$ cat config.mk
export PLATFORM = asap7
export DESIGN_NAME = vga_timing_gen
export DESIGN_NICKNAME = d
export VERILOG_FILES = /design/src/rtl/vga_pkg.sv /design/src/rtl/vga_pattern_gen.sv /design/src/rtl/vga_timing_gen.sv
export SDC_FILE = /design/constraint.sdc
export NUM_CORES = 1
export LEC_CHECK = 0
export BUFFER_PORTS_ARGS = -buffer_cell BUFx2_ASAP7_75t_R
export CAP_MARGIN = 20
export CORE_MARGIN = 3
export CORE_UTILIZATION = 58
export CORNER = TC
export CTS_CLUSTER_DIAMETER = 50
export DETAILED_ROUTE_END_ITERATION = 10
export PLACE_DENSITY = 0.82
export SLEW_MARGIN = 20
export SYNTH_ARGS = -nofsm -noshare
export SYNTH_HDL_FRONTEND = slang
export SYNTH_SLANG_ARGS = --single-unit
$ cat constraint.sdc
# times in ps, capacitances in fF
create_clock -name fpga_CLK_AUX -period 420 [get_ports fpga_CLK_AUX]
set_input_delay 42 -clock fpga_CLK_AUX [delete_from_list [all_inputs] [get_ports fpga_CLK_AUX]]
set_output_delay 42 -clock fpga_CLK_AUX [all_outputs]
set_load 1 [all_outputs]
$ cat src/rtl/vga_pkg.sv
// Shared types and constants for the VGA timing / test-pattern block.
package vga_pkg;

  typedef struct packed {
    logic [7:0] r;
    logic [7:0] g;
    logic [7:0] b;
  } rgb_t;

  typedef enum logic [1:0] {
    PAT_BLACK = 2'd0,
    PAT_BARS  = 2'd1,
    PAT_GRID  = 2'd2,
    PAT_GRAD  = 2'd3
  } pattern_e;

  localparam rgb_t WHITE = '{r: 8'hFF, g: 8'hFF, b: 8'hFF};
  localparam rgb_t BLACK = '{r: 8'h00, g: 8'h00, b: 8'h00};

endpackage

$ cat src/rtl/vga_pattern_gen.sv
// Combinational test-pattern colour for one pixel; blanking is applied by the caller.
module vga_pattern_gen
  import vga_pkg::*;
#(
  parameter int HDISP = 640,
  parameter int CW_H  = 10
) (
  input  logic [CW_H-1:0] x,
  input  logic [7:0]      y,
  input  pattern_e        pattern,
  output rgb_t            rgb
);
  localparam int BAR_W = HDISP / 8;

  logic [CW_H-1:0] bar;
  logic [2:0]      k;

  always_comb begin
    bar = x / CW_H'(BAR_W);
    if (bar > CW_H'(7)) bar = CW_H'(7);
    k   = bar[2:0];
    rgb = BLACK;
    case (pattern)
      PAT_BARS: rgb = '{r: {8{k[2]}}, g: {8{k[1]}}, b: {8{k[0]}}};
      PAT_GRID: if (4'(x) == 4'd0 || y[3:0] == 4'd0) rgb = WHITE;
      PAT_GRAD: rgb = '{r: 8'(x), g: y, b: 8'h00};
      default:  rgb = BLACK;
    endcase
  end

endmodule

$ cat src/rtl/vga_timing_gen.sv
// VGA raster timing generator: h/v counters, sync/blank decode and registered,
// mutually aligned pixel outputs (one cycle behind the counters).
module vga_timing_gen
  import vga_pkg::*;
#(
  parameter int HDISP  = 640,
  parameter int VDISP  = 480,
  parameter int HFP    = 16,
  parameter int HPULSE = 96,
  parameter int HBP    = 48,
  parameter int VFP    = 11,
  parameter int VPULSE = 2,
  parameter int VBP    = 31,
  localparam int HTOTAL = HDISP + HFP + HPULSE + HBP,
  localparam int VTOTAL = VDISP + VFP + VPULSE + VBP,
  localparam int CW_H   = $clog2(HTOTAL),
  localparam int CW_V   = $clog2(VTOTAL)
) (
  input  logic            fpga_CLK_AUX,
  input  logic            fpga_NRST,
  input  logic            vga_en,
  input  logic [1:0]      vga_pattern,
  output logic            vga_hs,
  output logic            vga_vs,
  output logic            vga_blank_n,
  output logic [CW_H-1:0] vga_x,
  output logic [CW_V-1:0] vga_y,
  output logic [7:0]      vga_r,
  output logic [7:0]      vga_g,
  output logic [7:0]      vga_b,
  output logic            vga_sof
);
  localparam int HS_START = HDISP + HFP;
  localparam int HS_END   = HS_START + HPULSE;
  localparam int VS_START = VDISP + VFP;
  localparam int VS_END   = VS_START + VPULSE;

  logic [CW_H-1:0] hcnt_q, hcnt_d, x_q, x_d;
  logic [CW_V-1:0] vcnt_q, vcnt_d, y_q, y_d;
  pattern_e        pat_q, pat_d, pat_cur;
  logic            hs_q, hs_d, vs_q, vs_d;
  logic            blank_n_q, blank_n_d, sof_q, sof_d;
  rgb_t            rgb_q, rgb_d, pix;
  logic            at_origin, active;

  // The frame's first pixel already uses the freshly sampled pattern.
  always_comb begin
    at_origin = (hcnt_q == '0) && (vcnt_q == '0);
    pat_cur   = at_origin ? pattern_e'(vga_pattern) : pat_q;
    pat_d     = pat_cur;
    hcnt_d    = hcnt_q;
    vcnt_d    = vcnt_q;
    if (!vga_en) begin
      hcnt_d = '0;
      vcnt_d = '0;
    end else if (hcnt_q == CW_H'(HTOTAL - 1)) begin
      hcnt_d = '0;
      vcnt_d = (vcnt_q == CW_V'(VTOTAL - 1)) ? '0 : vcnt_q + 1'b1;
    end else begin
      hcnt_d = hcnt_q + 1'b1;
    end
  end

  vga_pattern_gen #(
    .HDISP (HDISP),
    .CW_H  (CW_H)
  ) u_pattern (
    .x       (hcnt_q),
    .y       (8'(vcnt_q)),
    .pattern (pat_cur),
    .rgb     (pix)
  );

  always_comb begin
    active    = (hcnt_q < CW_H'(HDISP)) && (vcnt_q < CW_V'(VDISP));
    hs_d      = !((hcnt_q >= CW_H'(HS_START)) && (hcnt_q < CW_H'(HS_END)));
    vs_d      = !((vcnt_q >= CW_V'(VS_START)) && (vcnt_q < CW_V'(VS_END)));
    blank_n_d = active;
    x_d       = hcnt_q;
    y_d       = vcnt_q;
    rgb_d     = active ? pix : BLACK;
    sof_d     = at_origin;
    if (!vga_en) begin
      hs_d      = 1'b1;
      vs_d      = 1'b1;
      blank_n_d = 1'b0;
      x_d       = '0;
      y_d       = '0;
      rgb_d     = BLACK;
      sof_d     = 1'b0;
    end
  end

  always_ff @(posedge fpga_CLK_AUX or negedge fpga_NRST) begin
    if (!fpga_NRST) begin
      hcnt_q    <= '0;
      vcnt_q    <= '0;
      pat_q     <= PAT_BLACK;
      hs_q      <= 1'b1;
      vs_q      <= 1'b1;
      blank_n_q <= 1'b0;
      x_q       <= '0;
      y_q       <= '0;
      rgb_q     <= BLACK;
      sof_q     <= 1'b0;
    end else begin
      hcnt_q    <= hcnt_d;
      vcnt_q    <= vcnt_d;
      pat_q     <= pat_d;
      hs_q      <= hs_d;
      vs_q      <= vs_d;
      blank_n_q <= blank_n_d;
      x_q       <= x_d;
      y_q       <= y_d;
      rgb_q     <= rgb_d;
      sof_q     <= sof_d;
    end
  end

  assign vga_hs      = hs_q;
  assign vga_vs      = vs_q;
  assign vga_blank_n = blank_n_q;
  assign vga_x       = x_q;
  assign vga_y       = y_q;
  assign vga_r       = rgb_q.r;
  assign vga_g       = rgb_q.g;
  assign vga_b       = rgb_q.b;
  assign vga_sof     = sof_q;

endmodule
* Word-level counts from Yosys, hierarchy flattened
Index checks and enable logic that the tools add are counted.
Word-level totals: word-level logic and storage cells 56, bits in writable memories 0, memories kept 0, register bits 70, bits in latches 0, memory bits (read-only) 0, output and inout port bits 48, bits of input ports 5
Cells by class: $add $sub $neg 2, bitwise gates (word level) 0, order comparisons 7, div/mod/pow operators 1, shift operators 0, equal/unequal tests 6, reduce and logical (&&, ||, !) cells 11, multiply operators 0, muxes and demuxes 17
Operators with widths (count):
- 24-bit 2-to-1 mux | 3
- 24-bit one-hot mux with 3 select lines | 1
- 10-bit 2-to-1 mux | 7
- 10-bit by 1-bit adder with 10-bit output, second input constant | 2
- 10-bit == test, second input constant | 2
- 10-bit logical NOT | 2
- 10-bit less-than comparator, second input constant | 2
- 10-bit by 9-bit less-than comparator with 1-bit output, second input constant | 2
- 10-bit by 7-bit divider with 10-bit output, second input constant | 1
- 10-bit >= comparator, second input constant | 1
- 10-bit by 9-bit >= comparator with 1-bit output, second input constant | 1
- 10-bit by 3-bit greater-than comparator with 1-bit output, second input constant | 1
- 4-bit logical NOT | 2
- 2-bit == test, second input constant | 2
- 1-bit logical AND | 4
- 1-bit 2-to-1 mux | 4
- 3-bit 2-to-1 mux | 1
- 2-bit by 1-bit == test with 1-bit output, second input constant | 1
- 1-bit logical NOT | 2
- 2-bit 2-to-1 mux | 1
- 2-bit by 1-bit inequality test with 1-bit output, second input constant | 1
- 1-bit logical OR | 1

* Longest topological paths before layout
Gate-level depths: netlist of run 1.
depth after elaboration 7, depth in mapped cells 8, gate-level depth less buffers 5

* By module
From an unflattened synthesis of run 1, not the netlist that was laid out.
Second synthesis, totals: cells, all modules 370, area total of the unflattened synthesis 50.899 um^2
Modules (own cells, without submodules):
- vga_timing_gen | seq. area each 26.536 um^2, area an instance 43.871 um^2, cells each 289, times used 1
- vga_pattern_gen | seq. area each 0.000 um^2, area an instance 7.028 um^2, cells each 81, times used 1

* Worst setup path after synthesis of run 1
No wires, ideal clock.
path kind reg-to-reg, start point reg hcnt_q[0], end point reg vcnt_q[8], arrival time 301.8 ps, clock period less this slack 320.4 ps, buffers on the path 1, data required time 401.5 ps, setup time 18.5 ps, cell stages (with the launch flop) 7, slack 99.6 ps, cell sequence DFFASRHQNx1 -> OR5x1 -> OR5x1 -> BUFx3 -> OR5x1 -> XNOR2x1 -> AND2x4
On the way: cells in the longest elaborated chain, start to end 2
Ends and longest elaborated chain:
- from (decl) | RTL line vga_timing_gen.sv:38 | logic [CW_H-1:0] hcnt_q, hcnt_d, x_q, x_d;
- from (signal assigned) | RTL line vga_timing_gen.sv:107 | hcnt_q <= hcnt_d;
- 10-bit == test | RTL line vga_timing_gen.sv:56 | end else if (hcnt_q == CW_H'(HTOTAL - 1)) begin
- 2-bit by 1-bit inequality test with 1-bit output (no line)
- to (signal assigned) | RTL line vga_timing_gen.sv:108 | vcnt_q <= vcnt_d;
- to (decl) | RTL line vga_timing_gen.sv:39 | logic [CW_V-1:0] vcnt_q, vcnt_d, y_q, y_d;
No other way between the ends. A chain may end at the register's enable or synchronous reset.

==> summary.md, run 1 <==
| Metric | Value |
|---|---|
| Final critical-path share of the clock period | `94.7%` |
| Clock sinks | `63` |
| WS Path Type | `flip-flop to flip-flop` |
| Num rows | `32` |
| Max Fclk | `2.51 GHz` |
| Netlist cell types | `34` |
| Total chip power | `288 µW` |
| HPWL after DPL | `between 700 and 800 µm` |
| Global-route wire length before repair | `1.46 mm` |
| Final Hold Fails | `0` |
| Adder-cell area share of the yosys netlist | `0%` |
| Max Slew Vio Count | `0` |
| Skew-Pair Late Insertion Delay | `64 ps` |
| Total core area | `around 77 µm²` |
| Port buffer count | `52` |
| # fillers | `438` |
| Gr usage total | `4.96%` |
| Final global-route overflow total | `0` |
| Slew HR | `~47%` |
| Fin area | `55.7 µm²` |
| Final setup viols | `0` |
| Clk buf depth | `2` |
| Final GP Congestion | `0.524` |
| Worst R2R Path Depth | `5` |
| Avg Cell Area, Syn | `about 0.14 µm²` |
| Worst min path class | `input pin to asynchronous set/reset pin` |
| Synth Flop Type | `DFFASRHQNx1` |
| Commonest non-fill, non-tap cell in the layout | `INVx1` |
| Worst-Margin Slew | `168 ps` |
| Most frequent cells in the layout | `INVx1 (65), BUFx2 (64), DFFASRHQNx1 (63), TIEHIx1 (63), OA21x2 (35)` |
| Routed vias | `3,177` |
| Post-place instance area | `between 50 and 60 µm²` |
| Fraction of synthesized cell area in xor and xnor cells | `2.07%` |
| CP startpoint kind | `flip-flop` |
| Nets@finish | `448` |
| Root Driver | `BUFx2` |
| Starting Density | `60.8%` |
| Max cap viols | `0` |
| Critical Path Sink | `vga_g[6]` |
| Clock Skew | `around 6.2 ps` |
| Sequential cell area | `23.9 µm²` |
| Clock buffer count from CTS | `9` |
| Clock H-tree levels | `3` |
| Complex-gate fraction of the synthesized area | `between 10% and 20%` |
| Crit path capture type | `flip-flop` |
| Number of routed nets with antenna violations | `0` |
| Starting DRC count in detailed routing | `39` |
| Static Leak | `0.0420 µW` |
| End-of-flow core utilization | `between 70 and 80%` |
| Die ar. | `225 µm²` |
| Post-Place Worst Slack | `around 35 ps` |
| Seq cells post-synth | `63` |
| Synth warn | `1` |
| Critical Path AT | `approximately 460 ps` |
| Antenna cells | `0` |
| Multi-input gate area | `18.1 µm²` |
| R2R setup slack | `22 ps` |
| Fin Setup TNS | `0 ps` |
| Total routed wirelength | `914 µm` |
| Critical R2R Capture | `vga_g[6]` |
| Die Wd | `15.0 µm` |
| Vias in the first global route | `2,891` |
| CP required | `479 ps` |
| Post-synth ARST share | `100%` |
| I/O pins | `53` |
| RR Startpoint | `hcnt_q[7]` |
| Post-Syn Instances | `331` |
| CTS clk-pin slew, worst paths | `between 30 and 40 ps` |
| RSZ-0062 raised after global routing | `false` |
| Per-cell routed wire length | `~1.8 µm` |
| Maximum number of pins on one net before global-route repair | `42` |
| Drt pass-1 iters | `3` |
| Setup bufs post-CTS | `0` |
| Worst VDD drop | `approximately 1.4 mV` |
| Simple logic cell fraction of the synthesized area | `21.6%` |
| Final setup margin | `22.1 ps` |
| Register area share after synthesis | `between 50 and 60%` |
| Pwr Density | `roughly 5200 nW/µm²` |
| Main combinational cell family by area after synthesis | `simple AND/OR/NAND/NOR gates` |
| Cell area after synthesis | `47.1 µm²` |
| Die height | `15.0 µm` |
| Setup crit start | `hcnt_q[7]` |
| Crit Path Max Fanout | `16` |
| Area growth from synthesis to layout | `18.3%` |
| # DRC | `0` |
| CTS tree | `built` |
| Via/cell ratio | `just over 6` |
| Status | `finished, final reports clean` |
| Share of cells above drive strength 1 | `roughly 36%` |
| Tmin final | `398 ps` |
[state kept, by name, indices dropped and copies added (netlist names)]
signal       cells
vga_b            1
vga_r            8
vga_sof          1
vcnt_q          10
vga_vs           1
vga_g            8
hcnt_q          10
vga_x           10
vga_y           10
vga_blank_n      1
vga_hs           1
pat_q            2
[how the worst min path moves through the flow]
stage,start,to,cells after the start
3_5_place_dp,vcnt_q[9],vcnt_q[9],1
2_1_floorplan,fpga_NRST,vga_hs,0
5_1_grt,fpga_NRST,vga_r[1],2
3_3_place_gp,vcnt_q[9],vcnt_q[9],1
6_report,fpga_NRST,vga_r[1],2
4_1_cts,vga_pattern[1],pat_q[1],2
[synthesized netlist by cell type, types with 6 or more instances]
library cell,count,area share [%]
AND2x2,28,5.2
AND3x1,19,3.5
AND4x1,10,2.2
AO21x1,7,1.3
BUFx2,17,2.6
BUFx3,6,1.1
DFFASRHQNx1,63,51
INVx1,65,6.0
NAND2x1,13,2.4
NOR2x1,6,1.1
OA21x2,35,7.6
OAI21x1,7,1.7
OR2x2,6,1.1
OR3x1,11,2.0
[per-stage QoR]
stage | hold slack [ps] | std cells
after floorplan | 15.3 | 393
after global placement | 63.2 | 493
after detailed placement | 65.6 | 493
after CTS | 0.638 | 511
after global routing | 5.87 | 512
final | 6.14 | 512
[critical path: stages (launching register included)]
cell and delay, ps:
DFFASRHQNx1 100, AND3x1 41, AND4x1 64, AOI211x1 105, OA21x2 54, OA21x2 24
[where the power goes]
part	internal [µW]	switching [µW]
combinational	23.4	34.0
sequential	117	5.22
clock	36.6	71.2
[repair_timing]
| item | CTS | global route |
|---|---|---|
| endpoints found under the setup margin | 0 | 0 |
| endpoints found under the hold margin | 26 | 1 |
| hold buffers | 2 | 1 |
| gates resized for setup | 0 | 0 |
[layout make-up]
| type | instances | share of cell area (%) |
|---|---|---|
| sequential | 63 | 42.9 |
| multi-input combinational | 176 | 32.5 |
| clock inverter | 6 | 0.968 |
| tie | 63 | 4.95 |
| inverter | 65 | 5.10 |
| timing repair buffer | 65 | 8.77 |
| tap | 64 | 3.35 |
| clock buffer | 10 | 1.49 |
[logic make-up (layout without fill, tap and decap cells)]
group | Yosys count | in the layout
AO/OA/AOI/OAI | 61 | 61
AND/OR/NAND/NOR | 109 | 109
buffers and inverters | 91 | 146
other | 1 | 63
XOR/XNOR | 6 | 6
flip-flops | 63 | 63
[per-layer routing]
metal	part of all wire, %	GRT usage [%]	vias to the layer above	wire, µm
M1	-	-	1222	-
M2	36	10.9	1682	328
M3	50	9.77	233	455
M4	11	2.12	40	105
M5	2.6	1.38	0	24
M6	0	0	0	0
M7	0	0	-	0
(Power assumes the default switching activity.)
==> run 2: changes to the inputs <==
--- a/config.mk
+++ b/config.mk
@@ -8,11 +8,12 @@
 export BUFFER_PORTS_ARGS = -buffer_cell BUFx2_ASAP7_75t_R
 export CAP_MARGIN = 20
 export CORE_MARGIN = 3
-export CORE_UTILIZATION = 58
+export CORE_UTILIZATION = 59
 export CORNER = TC
+export CTS_BUF_LIST = BUFx4_ASAP7_75t_R
 export CTS_CLUSTER_DIAMETER = 50
 export DETAILED_ROUTE_END_ITERATION = 10
-export PLACE_DENSITY = 0.82
+export PLACE_DENSITY = 0.83
 export SLEW_MARGIN = 20
 export SYNTH_ARGS = -nofsm -noshare
 export SYNTH_HDL_FRONTEND = slang
==> run 2 against run 1 <==
  * Die area decreased by 1.0%
  * Non-clock buffer count down 5
  * Sequential share of layout area up 0.26 points
==> summary.md, run 2 (same netlist as run 1, synthesis figures left out) <==
| Metric | Value |
|---|---|
| Max cap viols | `0 (unchanged)` |
| Starting Density | `61.5% (+0.74 points)` |
| Pwr Density | `5250 nW/µm² (+1.7%)` |
| Resized Gates After CTS | `0 (unchanged)` |
| Worst R2R Path Depth | `5 (unchanged)` |
| Maximum number of pins on one net before global-route repair | `42 (unchanged)` |
| Critical Path AT | `403 ps (-54 ps)` |
| Total chip power | `291 µW (+1.1%)` |
| Commonest non-fill, non-tap cell in the layout | `INVx1` |
| Root Driver | `BUFx4` |
| Clock sinks | `63 (unchanged)` |
| CP Cell Sequence | `OR5x1, OR5x1, BUFx3, OR5x1, OAI21x1` |
| Post-place instance area | `53.9 µm² (-0.49%)` |
| Total core area | `76.5 µm² (-1.2%)` |
| Worst-Margin Slew | `118 ps (-50.5 ps)` |
| Max stage delay cell, worst path | `OR5x1` |
| Final Hold Fails | `0 (unchanged)` |
| Starting DRC count in detailed routing | `86 (+120%)` |
| Via/cell ratio | `6.14 (-1.0%)` |
| RSZ-0062 raised after global routing | `false` |
| Nets@finish | `443 (-1.1%)` |
| Area growth from synthesis to layout | `17.6%` |
| CTS tree | `built` |
| Final critical-path share of the clock period | `86.0% (-8.7 points)` |
| CP startpoint kind | `flip-flop` |
| Post-Place Worst Slack | `59.8 ps (+24.4 ps)` |
| Die height | `14.9 µm (-0.51%)` |
| Global-route wire length before repair | `1.41 mm (-3.2%)` |
| WS Path Type | `flip-flop to flip-flop` |
| Per-cell routed wire length | `1.73 µm (-3.2%)` |
| Most frequent cells in the layout | `INVx1 (65), DFFASRHQNx1 (63), TIEHIx1 (63)` |
| CTS clk-pin slew, worst paths | `21 ps (-16 ps)` |
| Num rows | `32 (unchanged)` |
| Routed vias | `3,113 (-2.0%)` |
| Slew HR | `63.1% (+16 points)` |
| Critical R2R Capture | `vcnt_q[9]` |
| Hold Path Depth | `2` |
| # DRC | `0 (unchanged)` |
| Static Leak | `0.0413 µW (-1.7%)` |
| CP Depth | `5 (unchanged)` |
| Clock H-tree levels | `3 (unchanged)` |
| Clock Skew | `4.54 ps (-1.71 ps)` |
| Die Wd | `14.9 µm (-0.51%)` |
| Fin Setup TNS | `0 ps (unchanged)` |
| Skew-Pair Late Insertion Delay | `61 ps (-3 ps)` |
| R2R setup slack | `59 ps (+37 ps)` |
| Gr usage total | `4.84% (-0.12 points)` |
| Final setup viols | `0 (unchanged)` |
| Drt pass-1 iters | `4 (+1)` |
| Crit Path Max Fanout | `11 (-5)` |
| Vias in the first global route | `2,827 (-2.2%)` |
| Status | `finished, final reports clean` |
| Multi-input gate area | `18.1 µm² (unchanged)` |
| Hold EP | `pat_q[0]` |
| Worst path top cell family by delay | `simple AND/OR/NAND/NOR gates` |
| Inst Count DP | `490 (-0.61%)` |
| Crit path capture type | `flip-flop` |
| Share of cells above drive strength 1 | `35.2% (-0.72 points)` |
| Port buffer count | `52 (unchanged)` |
| Tmin final | `361 ps (-36.7 ps)` |
| Critical Path Most Common Cell | `OR5x1` |
| Sequential cell area | `23.9 µm² (unchanged)` |
| Worst min path class | `input pin to flip-flop` |
| Antenna cells | `0 (unchanged)` |
| Slowest cell delay on critical path | `87 ps (-19 ps)` |
| Hold Startpoint | `vga_pattern[0]` |
| Critical path buffers and inverters | `1 (+1)` |
| Max Slew Vio Count | `0 (unchanged)` |
| Setup bufs post-CTS | `0 (unchanged)` |
| Number of routed nets with antenna violations | `0 (unchanged)` |
| CTS Hold Buffers Added | `1 (-1)` |
| HPWL after DPL | `688 µm (-2.3%)` |
| # fillers | `393 (-10%)` |
| Fin area | `55.4 µm² (-0.60%)` |
| Clock buffer count from CTS | `9 (unchanged)` |
| Final GP Congestion | `0.538 (+2.6%)` |
| CP required | `462 ps (-17 ps)` |
| Clk buf depth | `2 (unchanged)` |
| Total routed wirelength | `876 µm (-4.2%)` |
| Die ar. | `223 µm² (-1.0%)` |
| I/O pins | `53 (unchanged)` |
| Max Fclk | `2.77 GHz (+10%)` |
| Final global-route overflow total | `0 (unchanged)` |
| Final setup margin | `58.9 ps (+36.7 ps)` |
| RR Startpoint | `hcnt_q[0]` |
| Final std cells w/o fill | `507 (-0.98%)` |
| Worst VDD drop | `1.56 mV (+13%)` |
-- run 2: cell types whose count changed in the layout (fill, tap and decap cells not counted), sizes merged --
cell,before,now
BUF,75,71
INV,71,70
-- run 2: worst max path at each step --
stage | to | startpoint | slack, ps
after floorplan | vcnt_q[8] | hcnt_q[0] | 100
after global placement | vcnt_q[9] | hcnt_q[0] | 66
after detailed placement | vcnt_q[9] | hcnt_q[0] | 60
after CTS | vcnt_q[8] | hcnt_q[0] | 62
after global routing | vcnt_q[9] | hcnt_q[0] | 51
final | vcnt_q[9] | hcnt_q[0] | 59
-- run 2: worst register-to-register path, stage delays in order (launching register included) --
cell         delay (ps)
DFFASRHQNx1          83
OR5x1                67
OR5x1                87
BUFx3                45
OR5x1                50
OAI21x1              10
-- run 2: layout make-up --
type                       count  area share, %
clock inverter                 5          0.579
multi-input combinational    176           32.7
sequential                    63           43.1
tap                           64           3.37
inverter                      65           5.13
timing repair buffer          60           8.08
tie                           63           4.98
clock buffer                  11           2.03
-- run 2: metrics by stage --
step | util (%) | hold slack (ps)
2_1_floorplan | - | 15.3
4_1_cts | 72.4 | 7.72
3_3_place_gp | 70.4 | 62.3
3_5_place_dp | 70.4 | 63.8
6_report | 72.4 | 9.62
5_1_grt | 72.4 | 5.30
-- run 2: metal layers --
layer  GRT usage (%)  share of wire (%)  routed length, µm  vias up
M4              2.42                 11                 95       34
M7                 0                  0                  0        -
M6                 0                  0                  0        0
M1                 -                  -                  -     1212
M3              9.49                 49                430      199
M2              10.1                 37                320     1668
M5              1.52                3.4                 30        0
-- run 2: power by group --
part | total (µW) | internal, µW | switching [µW]
sequential | 123 | 118 | 5.04
clock | 110 | 50.3 | 60.1
combinational | 57.3 | 23.8 | 33.5
